$ cat config.mk
export PLATFORM = asap7
export DESIGN_NAME = pool_row_shifter
export DESIGN_NICKNAME = d
export VERILOG_FILES = /design/src/rtl/pool_row_shifter.sv
export SDC_FILE = /design/constraint.sdc
export NUM_CORES = 1
export LEC_CHECK = 0
export ABC_AREA = 1
export BUFFER_PORTS_ARGS = -buffer_cell BUFx4_ASAP7_75t_R
export CAP_MARGIN = 10
export CORE_MARGIN = 2
export CORE_UTILIZATION = 27
export CORNER = TC
export DETAILED_ROUTE_END_ITERATION = 7
export GPL_TIMING_DRIVEN = 0
export PLACE_DENSITY_LB_ADDON = 0.12
export RECOVER_POWER = 25
export SLEW_MARGIN = 20
export SYNTH_ARGS = -nofsm -noshare
export SYNTH_HDL_FRONTEND = slang
export SYNTH_SLANG_ARGS = --single-unit
$ cat constraint.sdc
# times in ps, capacitances in fF
create_clock -name clk -period 540 [get_ports clk]
set_input_delay 54 -clock clk [delete_from_list [all_inputs] [get_ports clk]]
set_output_delay 54 -clock clk [all_outputs]
set_load 1 [all_outputs]
$ cat src/rtl/pool_row_shifter.sv
// Row delay line with optional pairwise row-max pooling.
// Define POOL_ROW_MAX_EN to build the pool_out/pool_valid comparator path.
module pool_row_shifter #(
  parameter int DATA_W    = 8,
  parameter int MAX_DEPTH = 16,
  parameter int DEPTH_W   = 5
) (
  input  logic               clk,
  input  logic               rst,
  input  logic [DEPTH_W-1:0] delay,
  input  logic [DATA_W-1:0]  in,
  input  logic               CE,
  output logic [DATA_W-1:0]  out,
  output logic               out_valid,
  output logic [DATA_W-1:0]  pool_out,
  output logic               pool_valid
);

  localparam int PTR_W =
    (MAX_DEPTH > 1) ? $clog2(MAX_DEPTH) : 1;
  localparam int SUM_W = DEPTH_W + 1;
  localparam logic [SUM_W-1:0] C_MAX =
    SUM_W'(MAX_DEPTH);
  localparam logic [PTR_W-1:0] C_LAST =
    PTR_W'(MAX_DEPTH - 1);

  logic [DATA_W-1:0]  r_mem [MAX_DEPTH];
  logic [PTR_W-1:0]   r_wptr;
  logic [DEPTH_W-1:0] r_dq;
  logic [DEPTH_W-1:0] r_cnt;
  logic [DATA_W-1:0]  r_out;
  logic               r_out_valid;

  logic               w_accept;
  logic [DEPTH_W-1:0] w_dclamp;
  logic [SUM_W-1:0]   w_sum;
  logic [PTR_W-1:0]   w_rd_ptr;
  logic [PTR_W-1:0]   w_wptr_nx;
  logic               w_fill_hit;
  logic               w_vld_nx;
  logic [DATA_W-1:0]  w_dly_raw;
  logic [DATA_W-1:0]  w_dly;

  assign w_accept = CE;

  assign w_dclamp = ({1'b0, delay} > C_MAX)
                  ? C_MAX[DEPTH_W-1:0]
                  : delay;

  // Read slot is wptr - D_q modulo MAX_DEPTH.
  // D_q == MAX_DEPTH lands on wptr itself,
  // whose old contents are read before the write.
  assign w_sum = SUM_W'(r_wptr) + C_MAX
               - SUM_W'(r_dq);
  assign w_rd_ptr = PTR_W'((w_sum >= C_MAX)
                  ? (w_sum - C_MAX) : w_sum);

  assign w_wptr_nx = (r_wptr == C_LAST)
                   ? '0 : (r_wptr + 1'b1);

  assign w_fill_hit = (r_cnt == r_dq);
  assign w_vld_nx   = r_out_valid | w_fill_hit;

  assign w_dly_raw = (r_dq == '0)
                   ? in : r_mem[w_rd_ptr];
  // Stale buffer slots never reach the outputs.
  assign w_dly = w_vld_nx ? w_dly_raw : '0;

  always_ff @(posedge clk) begin
    if (rst && w_accept) begin
      r_mem[r_wptr] <= in;
    end
  end

  always_ff @(posedge clk) begin
    if (!rst) begin
      r_wptr      <= '0;
      r_cnt       <= '0;
      r_dq        <= w_dclamp;
      r_out       <= '0;
      r_out_valid <= 1'b0;
    end else if (w_accept) begin
      r_wptr      <= w_wptr_nx;
      r_out       <= w_dly;
      r_out_valid <= w_vld_nx;
      if (!w_fill_hit) begin
        r_cnt <= r_cnt + 1'b1;
      end
    end
  end

  assign out       = r_out;
  assign out_valid = r_out_valid;

`ifdef POOL_ROW_MAX_EN
  logic [DATA_W-1:0] r_pool;
  logic              r_pool_vld;
  logic [DATA_W-1:0] w_max;

  assign w_max = (in > w_dly) ? in : w_dly;

  always_ff @(posedge clk) begin
    if (!rst) begin
      r_pool     <= '0;
      r_pool_vld <= 1'b0;
    end else if (w_accept) begin
      r_pool     <= w_max;
      r_pool_vld <= w_vld_nx;
    end
  end

  assign pool_out   = r_pool;
  assign pool_valid = r_pool_vld;
`else
  assign pool_out   = '0;
  assign pool_valid = 1'b0;
`endif

endmodule

==> results of run 1 <==
path summary, 6_finish.rpt:
| path | slack, ps | to |
|---|---|---|
| min | 7 | r_mem[4][6] |
| max reg2reg | 122 | out[4] |
| min reg2reg | 60 | r_dq[4] |
| max | 122 | out[4] |
metrics by stage:
stage	area [µm²]	power, mW
after floorplan	113	0.649
after global placement	118	0.695
after detailed placement	118	0.695
after CTS	125	1.04
after global routing	124	1.07
final	124	1.03
power by group through the flow:
stage | Combinational, mW | Clock, mW | Sequential, mW
after floorplan | 0.229 | 0 | 0.419
after global placement | 0.272 | 0 | 0.422
after detailed placement | 0.273 | 0 | 0.422
after CTS | 0.274 | 0.356 | 0.411
after global routing | 0.287 | 0.368 | 0.412
final | 0.270 | 0.351 | 0.411
what timing repair did:
action | 4_1_cts | 5_1_grt
hold endpoints to repair | 5 | 2
gates resized for setup | 0 | 0
hold buffers | 4 | 1
setup buffers | 0 | 0
synth_stat cells, types with 7 or more instances:
cell                  instances
DFFHQNx1_ASAP7_75t_R        151
BUFx3_ASAP7_75t_R            27
OA21x2_ASAP7_75t_R           24
AO21x1_ASAP7_75t_R          143
AND2x2_ASAP7_75t_R           13
BUFx4f_ASAP7_75t_R            9
INVx1_ASAP7_75t_R            47
AOI21x1_ASAP7_75t_R          90
NAND2x1_ASAP7_75t_R          83
NOR2x1_ASAP7_75t_R          167
AND3x1_ASAP7_75t_R           28
XOR2x2_ASAP7_75t_R            7
OAI21x1_ASAP7_75t_R          35
BUFx2_ASAP7_75t_R            47
cell families (layout without fill, tap and decap cells):
logic type      count (synthesis)  after routing
compound gates                297            297
xor+xnor                       14             14
fa+ha+maj                       1              1
buf+inv                       135            187
flops                         151            151
other cells                     1              9
simple gates                  294            294
sequential cells by signal, indices dropped and copies added, names as in the netlist:
name	cells
out	8
out_valid	1
r_cnt	5
r_dq	5
r_mem	128
r_wptr	4
layer usage:
| layer | wire, µm | up-vias | track usage | part of all wire |
|---|---|---|---|---|
| M7 | 0 | - | 0 | 0 |
| M5 | 57 | 0 | 0.0117 | 0.021 |
| M2 | 1350 | 4020 | 0.145 | 0.49 |
| M4 | 108 | 39 | 0.0175 | 0.039 |
| M6 | 0 | 0 | 0 | 0 |
| M1 | - | 2971 | - | - |
| M3 | 1230 | 158 | 0.103 | 0.45 |
cells in the final DEF (no fill, tap or decap), drive strengths merged:
cell type / synthesis / final
AND2: 13 / 13
AND3: 28 / 28
AO21: 143 / 143
AO22: 2 / 2
AO32: 1 / 1
AOI21: 90 / 90
AOI22: 2 / 2
BUF: 86 / 132
DFFHQN: 151 / 151
FA: 1 / 1
INV: 49 / 55
NAND2: 83 / 83
NOR2: 167 / 167
OA21: 24 / 24
OAI21: 35 / 35
OR3: 2 / 2
OR5: 1 / 1
TIELO: 1 / 9
XNOR2: 6 / 6
XOR2: 8 / 8
final cells by class:
cell class | count | area share
Sequential cell | 151 | 0.354
Clock buffer | 26 | 0.0434
Clock inverter | 6 | 0.00410
Timing Repair Buffer | 20 | 0.0152
Inverter | 49 | 0.0177
Tie cell | 9 | 0.00316
Buffer | 86 | 0.0588
Tap cell | 148 | 0.0347
Multi-Input combinational cell | 606 | 0.469
==> results.sh, run 1 <==
export IMPL_outcome="finished, final reports clean"
export IMPL_grt_remaining_overflow=0
export IMPL_cellInternalPower_uw=710
export IMPL_synth_xor_area_share=0.0201
export IMPL_synthDominantAreaCellType="DFFHQNx1_ASAP7_75t_R"
export IMPL_numPlacedInstances=1064
export IMPL_layout_core_utilization=0.307
export IMPL_num_rows=74
export IMPL_largest_family_of_logic_cells_by_synthesized_area="compound AO/OA/AOI/OAI gates"
export IMPL_layout_worst_path_cycle_share=0.773
export IMPL_power_sequential_fraction=0.398
export IMPL_critical_path_top_delay_family="buffers and inverters"
export IMPL_combinational_group_share_of_total_power=0.261
export IMPL_fin_skew_ps=6.10
export IMPL_drt_vias_per_instance=6.53
export IMPL_drt_initial_drc_count=111
export IMPL_timing_setup_tns_ps=0
export IMPL_cp_start_kind="flop"
export IMPL_final_max_slew_violation_count=0
export IMPL_grt_max_degree=17
export IMPL_period_needed_ps=418
export IMPL_powerDensity_nw_per_um2=8290
export IMPL_buffer_ports_inserted=15
export IMPL_final_instance_count_excl_fill=1101
export IMPL_clkSlewWorstSetupHoldPaths_ps=18
export IMPL_design_die_area_um2=595
export IMPL_syn_to_final_growth_pct=11.0
export IMPL_postRouteAntennaNets=0
export IMPL_post_place_worst_slack_ps=113
export IMPL_synth_cells=893
export IMPL_holdCritPathClass="in2reg"
export IMPL_worst_ep_arrival_time_ps=488
export IMPL_post_route_cells_drive_above_1_share=0.199
export IMPL_adder_and_majority_gate_portion_of_the_synthesized_area=0.00182
export IMPL_postSynth_asyncResetShare=0
export IMPL_synth_top_cell_area_share=0.392
export IMPL_min_delay_path_depth=2
export IMPL_tightest_slew_ps=74.7
export IMPL_synth_simple_gate_area_share=0.229
export IMPL_setup_viol=0
export IMPL_worstPathBufferInverterCount=4
export IMPL_critPathRequiredTime_ps=611
export IMPL_timing_final_ws_setup_ps=122
export IMPL_cts_buffer_depth=2
export IMPL_cpPeakStageDelay_ps=68
export IMPL_die_y_um=24.4
export IMPL_seq_area_frac_synth=0.392
export IMPL_worst_case_headroom_to_the_max_slew_limit=0.766
export IMPL_detail_route_first_pass_iterations=2
export IMPL_global_route_wire_length_before_repair_mm=4.03
export IMPL_detail_route_wl_per_cell_um=2.49
export IMPL_ios=34
export IMPL_cp_common_cell="AOI21x1_ASAP7_75t_R"
export IMPL_clock_fmax_ghz=2.39
export IMPL_endpoint_kind="flop"
export IMPL_syn_cell_area_um2=112
export IMPL_cp_startpoint="r_dq[0]"
export IMPL_die_w_um=24.4
export IMPL_yosysWarnings=1
export IMPL_ys_types=27
export IMPL_layout_nets=957
export IMPL_cts_sinks=151
export IMPL_p_sw_frac=0.312
export IMPL_layout_area_seq_um2=44.0
export IMPL_crit_slowest_cell="DFFHQNx1_ASAP7_75t_R"
export IMPL_multiInputGateArea_um2=58.4
export IMPL_critical_path_max_fanout=10
export IMPL_setup_worst_path_class="reg2reg"
export IMPL_synth_top_cells_by_area="DFFHQNx1_ASAP7_75t_R 39%, NOR2x1_ASAP7_75t_R 13%, AO21x1_ASAP7_75t_R 11%"
export IMPL_area_inside_the_core_boundary_um2=406
export IMPL_postSynthRegisterBits=151
export IMPL_ys_dominant_reg_cell="DFFHQNx1_ASAP7_75t_R"
export IMPL_hold_viol=0
export IMPL_initial_utilization=0.277
export IMPL_root_buffer="BUFx4_ASAP7_75t_R"
export IMPL_cp_depth=13
export IMPL_gr_usage_all_layers=0.0567
export IMPL_first_global_vias=6499
export IMPL_globalplace_congestion=0.544
export IMPL_route_final_wire_length_mm=2.74
export IMPL_synth_area_per_cell_um2=0.126
export IMPL_synth_compound_area_share=0.269
export IMPL_n_antenna_cell=0
export IMPL_post_dp_hpwl_mm=1.98
export IMPL_detail_route_drc_violations=0
export IMPL_power_clock_fraction=0.340
export IMPL_power_switching_uw=322
export IMPL_fillers=1950
export IMPL_worstPathCellList="INVx1 > NAND2x1 > FAx1 > BUFx2 > INVx1 > BUFx2 > AOI21x1 > NAND2x1 > AOI21x1 > NOR2x1 > OAI21x1 > OAI21x1 > AOI21x1"
export IMPL_num_vias=7188
export IMPL_cts_tree="done"
export IMPL_worst_r2r_startpoint="r_dq[0]"
export IMPL_vdd_drop_max_mv=2.47
export IMPL_r2r_cells=13
export IMPL_insertion_delay_ps=88
export IMPL_min_delay_start="in[6]"
export IMPL_maxCapViolCount=0
export IMPL_htreeDepth=4
export IMPL_rsz0062_at_grt="false"
export IMPL_power_leakage_nw=108
export IMPL_whs_ps=7.17
export IMPL_cts_buffers=17
No activity file was read; power rests on OpenSTA's default activity.
==> run 2, diff against run 1 <==
==> constraint.sdc (replaced) <==
# times in ps, capacitances in fF
create_clock -name clk -period 360 [get_ports clk]
set_input_delay 36 -clock clk [delete_from_list [all_inputs] [get_ports clk]]
set_output_delay 36 -clock clk [all_outputs]
set_load 1 [all_outputs]
==> results.sh, run 2 (synthesis gave the netlist of run 1 again) <==
export IMPL_layout_common_cells="167 x NOR2x1_ASAP7_75t_R, 151 x DFFHQNx1_ASAP7_75t_R, 143 x AO21x1_ASAP7_75t_R"
export IMPL_first_global_vias=6627
export IMPL_fin_skew_ps=5.39
export IMPL_detail_route_drc_violations=0
export IMPL_design_die_area_um2=595
export IMPL_layout_nets=980
export IMPL_grt_remaining_overflow=0
export IMPL_layout_cells_most_common="NOR2x1_ASAP7_75t_R"
export IMPL_tightest_slew_ps=67.9
export IMPL_area_inside_the_core_boundary_um2=406
export IMPL_worst_case_headroom_to_the_max_slew_limit=0.788
export IMPL_cts_tree="done"
export IMPL_critical_path_top_delay_family="buffers and inverters"
export IMPL_post_place_worst_slack_ps=-34.3
export IMPL_cts_sinks=151
export IMPL_htreeDepth=4
export IMPL_grt_max_degree=17
export IMPL_n_antenna_cell=0
export IMPL_cts_buffers=17
export IMPL_clock_fmax_ghz=2.91
export IMPL_post_dp_hpwl_mm=1.98
export IMPL_gr_usage_all_layers=0.0569
export IMPL_regMostFlops="r_mem"
export IMPL_powerDensity_nw_per_um2=12200
export IMPL_period_needed_ps=343
export IMPL_cpPeakStageDelay_ps=53
export IMPL_die_y_um=24.4
export IMPL_detail_route_first_pass_iterations=3
export IMPL_rsz0062_at_grt="true"
export IMPL_critPathRequiredTime_ps=431
export IMPL_setup_viol=0
export IMPL_post_route_cells_drive_above_1_share=0.221
export IMPL_global_route_wire_length_before_repair_mm=4.06
export IMPL_outcome="finished, final reports clean"
export IMPL_root_buffer="BUFx4_ASAP7_75t_R"
export IMPL_postRouteAntennaNets=0
export IMPL_route_final_wire_length_mm=2.77
export IMPL_final_max_slew_violation_count=0
export IMPL_num_vias=7397
export IMPL_die_w_um=24.4
export IMPL_drt_initial_drc_count=96
export IMPL_insertion_delay_ps=87
export IMPL_whs_ps=7.52
export IMPL_worstPathCellList="BUFx6f > NAND2x2 > FAx1 > BUFx3 > INVx5 > BUFx6f > AOI21x1 > OA21x2 > OAI21x1 > AOI21x1 > OAI21x1 > AOI21x1"
export IMPL_initial_utilization=0.277
export IMPL_critical_path_max_fanout=10
export IMPL_vdd_drop_max_mv=2.92
export IMPL_cp_start_kind="flop"
export IMPL_endpoint_kind="flop"
export IMPL_cts_buffer_depth=2
export IMPL_cp_common_cell="AOI21x1_ASAP7_75t_R"
export IMPL_ios=34
export IMPL_crit_slowest_cell="DFFHQNx1_ASAP7_75t_R"
export IMPL_holdCritPathClass="in2reg"
export IMPL_buffer_ports_inserted=15
export IMPL_largest_reg_flops=128
export IMPL_setup_worst_path_class="reg2reg"
export IMPL_num_rows=74
export IMPL_worst_ep_arrival_time_ps=414
export IMPL_syn_to_final_growth_pct=13.3
export IMPL_drt_vias_per_instance=6.58
export IMPL_layout_worst_path_cycle_share=0.953
export IMPL_power_leakage_nw=112
export IMPL_clkSlewWorstSetupHoldPaths_ps=17
export IMPL_timing_final_ws_setup_ps=16.8
export IMPL_hold_viol=0
export IMPL_globalplace_congestion=0.549
export IMPL_detail_route_wl_per_cell_um=2.46
export IMPL_worstPathBufferInverterCount=4
export IMPL_maxCapViolCount=0
run 2: changes by cell type in the layout (fill, tap and decap cells not counted), moves of 2 or more:
cell | before | now
INVx1_ASAP7_75t_R | 47 | 45
BUFx3_ASAP7_75t_R | 23 | 30
BUFx6f_ASAP7_75t_R | 1 | 6
BUFx2_ASAP7_75t_R | 59 | 66
BUFx4f_ASAP7_75t_R | 9 | 11
BUFx12f_ASAP7_75t_R | 2 | 4
run 2: final cells by class:
cell class / instances / area [µm²]
fillers: 1937 / 279
multi-input cells: 606 / 58.5
flip-flops and latches: 151 / 44.0
plain buffers: 86 / 8.19
clock buffers: 25 / 5.16
well taps: 148 / 4.32
repair buffers: 43 / 3.67
inverters: 49 / 2.27
clock inverters: 7 / 0.583
tie cells: 9 / 0.394
run 2: final timing paths:
kind / from / slack [ps] / to / cells after the start
worst max-delay path: r_wptr[0] / 17 / out[5] / 12
worst min-delay path: in[4] / 8 / r_mem[3][4] / 3
worst max register to register: r_wptr[0] / 17 / out[5] / 12
worst min register to register: r_dq[4] / 60 / r_dq[4] / 1
run 2: tightest hold or removal path: stages:
cell and delay (ps):
BUFx2_ASAP7_75t_R 15, BUFx2_ASAP7_75t_R 29, AO21x1_ASAP7_75t_R 28
run 2: where the power goes:
group | switching, mW | internal, mW | leakage, nW
sequential | 0.0390 | 0.577 | 32.9
combinational | 0.241 | 0.184 | 70.6
clock | 0.210 | 0.306 | 8.39
total | 0.489 | 1.07 | 112
run 2: timing repair:
item,in CTS,in global routing
endpoints found under the hold margin,55,12
endpoints found under the setup margin,8,8
resized for setup,9,11
setup buffers,1,2
pin swaps,0,1
hold buffers,20,5
run 2: per-layer routing:
metal / GRT usage / wire length [µm]
M2: 0.145 / 1340
M3: 0.106 / 1270
M4: 0.0162 / 107
M5: 0.0110 / 52
M6: 0 / 0
M7: 0 / 0
run 2: through the flow:
stage / power (mW) / instance area (µm²) / std cells / utilization / setup TNS [ps]
after global placement: 1.04 / 119 / 1064 / 0.292 / -258
after CTS: 1.56 / 126 / 1117 / 0.311 / 0
final: 1.56 / 127 / 1124 / 0.313 / 0
after floorplan: 0.975 / 113 / 901 / - / 0
after global routing: 1.61 / 127 / 1124 / 0.313 / 0
after detailed placement: 1.04 / 119 / 1064 / 0.292 / -255
==> run 3, diff against run 2 <==
==> constraint.sdc (replaced) <==
# times in ps, capacitances in fF
create_clock -name clk -period 400 [get_ports clk]
set_input_delay 40 -clock clk [delete_from_list [all_inputs] [get_ports clk]]
set_output_delay 40 -clock clk [all_outputs]
set_load 1 [all_outputs]
==> results.sh, run 3 (synthesis gave the netlist of run 1 again) <==
export IMPL_cpPeakStageDelay_ps=49
export IMPL_fin_skew_ps=6.27
export IMPL_detail_route_first_pass_iterations=2
export IMPL_power_leakage_nw=110
export IMPL_m4_length_um=106
export IMPL_drt_vias_per_instance=6.50
export IMPL_clkSlewWorstSetupHoldPaths_ps=18
export IMPL_setup_worst_path_class="reg2reg"
export IMPL_rsz0062_at_grt="false"
export IMPL_critPathRequiredTime_ps=471
export IMPL_first_global_vias=6566
export IMPL_layout_nets=975
export IMPL_final_max_slew_violation_count=0
export IMPL_grt_max_degree=17
export IMPL_regMostFlops="r_mem"
export IMPL_cts_buffer_depth=2
export IMPL_numPlacedInstances=1064
export IMPL_routedLengthm2_mm=1.35
export IMPL_die_w_um=24.4
export IMPL_num_rows=74
export IMPL_die_y_um=24.4
export IMPL_final_instance_count_excl_fill=1119
export IMPL_power_total_mw=1.40
export IMPL_n_antenna_cell=0
export IMPL_design_die_area_um2=595
export IMPL_tightest_slew_ps=71.6
export IMPL_cp_start_kind="flop"
export IMPL_m3WireLength_mm=1.24
export IMPL_layout_common_cells="167 x NOR2x1_ASAP7_75t_R, 151 x DFFHQNx1_ASAP7_75t_R, 143 x AO21x1_ASAP7_75t_R"
export IMPL_period_needed_ps=375
export IMPL_outcome="finished, final reports clean"
export IMPL_num_vias=7275
export IMPL_gr_usage_all_layers=0.0567
export IMPL_root_buffer="BUFx4_ASAP7_75t_R"
export IMPL_cellInternalPower_uw=962
export IMPL_holdCritPathClass="in2reg"
export IMPL_globalplace_congestion=0.544
export IMPL_area_inside_the_core_boundary_um2=406
export IMPL_power_clock_fraction=0.339
export IMPL_syn_to_final_growth_pct=12.2
export IMPL_worst_case_headroom_to_the_max_slew_limit=0.776
export IMPL_cts_tree="done"
export IMPL_p_sw_frac=0.312
export IMPL_post_dp_hpwl_mm=1.98
export IMPL_detail_route_drc_violations=0
export IMPL_power_sequential_fraction=0.397
export IMPL_cts_sinks=151
export IMPL_cts_buffers=17
export IMPL_cp_common_cell="AOI21x1_ASAP7_75t_R"
export IMPL_post_route_cells_drive_above_1_share=0.215
export IMPL_buffer_ports_inserted=15
export IMPL_clock_fmax_ghz=2.67
export IMPL_timing_setup_tns_ps=0
export IMPL_hold_viol=0
export IMPL_largest_reg_flops=128
export IMPL_detail_route_wl_per_cell_um=2.46
export IMPL_drt_initial_drc_count=111
export IMPL_insertion_delay_ps=89
export IMPL_htreeDepth=4
export IMPL_setup_viol=0
export IMPL_layout_worst_path_cycle_share=0.936
export IMPL_powerDensity_nw_per_um2=11100
export IMPL_initial_utilization=0.277
export IMPL_crit_slowest_cell="DFFHQNx1_ASAP7_75t_R"
export IMPL_grt_remaining_overflow=0
export IMPL_whs_ps=8.18
export IMPL_route_final_wire_length_mm=2.75
export IMPL_ios=34
export IMPL_worstPathCellList="BUFx3 > NAND2x1 > FAx1 > BUFx2 > INVx2 > BUFx3 > AOI21x1 > NAND2x1 > AOI21x1 > NOR2x1 > OAI21x1 > OAI21x1 > AOI21x1"
export IMPL_critical_path_max_fanout=10
export IMPL_maxCapViolCount=0
export IMPL_vdd_drop_max_mv=3.33
export IMPL_combinational_group_share_of_total_power=0.264
export IMPL_power_switching_uw=436
export IMPL_postRouteAntennaNets=0
export IMPL_worst_ep_arrival_time_ps=446
export IMPL_endpoint_kind="flop"
export IMPL_global_route_wire_length_before_repair_mm=4.04
export IMPL_layout_cells_most_common="NOR2x1_ASAP7_75t_R"
-- run 3: cell count changes in the layout (fill, tap and decap cells not counted), sizes merged --
cell / delta
INV: -1
BUF: -4
-- run 3: worst paths after layout --
check,slack (ps),to,depth (start not counted),start
min,8,r_mem[5][5],3,in[5]
max reg2reg,25,out[6],13,r_wptr[0]
min reg2reg,60,r_dq[4],1,r_dq[4]
max,25,out[6],13,r_wptr[0]
-- run 3: routing by layer --
metal	part of all wire	global-route usage	up-vias
M7	0	0	-
M6	0	0	0
M5	0.019	0.0113	0
M4	0.039	0.0175	39
M3	0.45	0.104	149
M2	0.49	0.144	4080
M1	-	-	3007
-- run 3: worst max-delay path: cells and delay by family, from the launching register on --
family,cells,cell delay (ps)
fa+ha+maj,1,45
compound gates,5,81
simple gates,3,54
buf+inv,4,124
flops,1,49
-- run 3: final cells by class --
| type | count | area, µm² |
|---|---|---|
| Inverter | 49 | 2.22 |
| Clock buffer | 26 | 5.41 |
| Clock inverter | 6 | 0.510 |
| Tie cell | 9 | 0.394 |
| Tap cell | 148 | 4.32 |
| Buffer | 86 | 7.41 |
| Timing Repair Buffer | 38 | 3.24 |
| Sequential cell | 151 | 44.0 |
| Fill cell | 1960 | 280 |
| Multi-Input combinational cell | 606 | 58.4 |
-- run 3: per-stage QoR --
step                       util  area, µm²  setup slack [ps]
after floorplan               -        113              26.5
after global placement    0.292        118             -26.0
after detailed placement  0.292        118             -27.1
after CTS                 0.310        126             0.830
after global routing      0.310        126             0.658
final                     0.310        126              25.5
-- run 3: repair_timing --
item                                   4_1_cts  5_1_grt
endpoints found under the hold margin       55        0
resized for setup                            4        1
setup endpoints to repair                    8        8
hold buffers                                21        0
setup buffers                                0        2
-- run 3: power groups by stage --
stage	clock [mW]	combinational, mW	sequential [mW]
6_report	0.474	0.369	0.555
5_1_grt	0.496	0.392	0.557
4_1_cts	0.481	0.374	0.555
3_5_place_dp	0	0.369	0.569
3_3_place_gp	0	0.368	0.570
2_1_floorplan	0	0.309	0.566
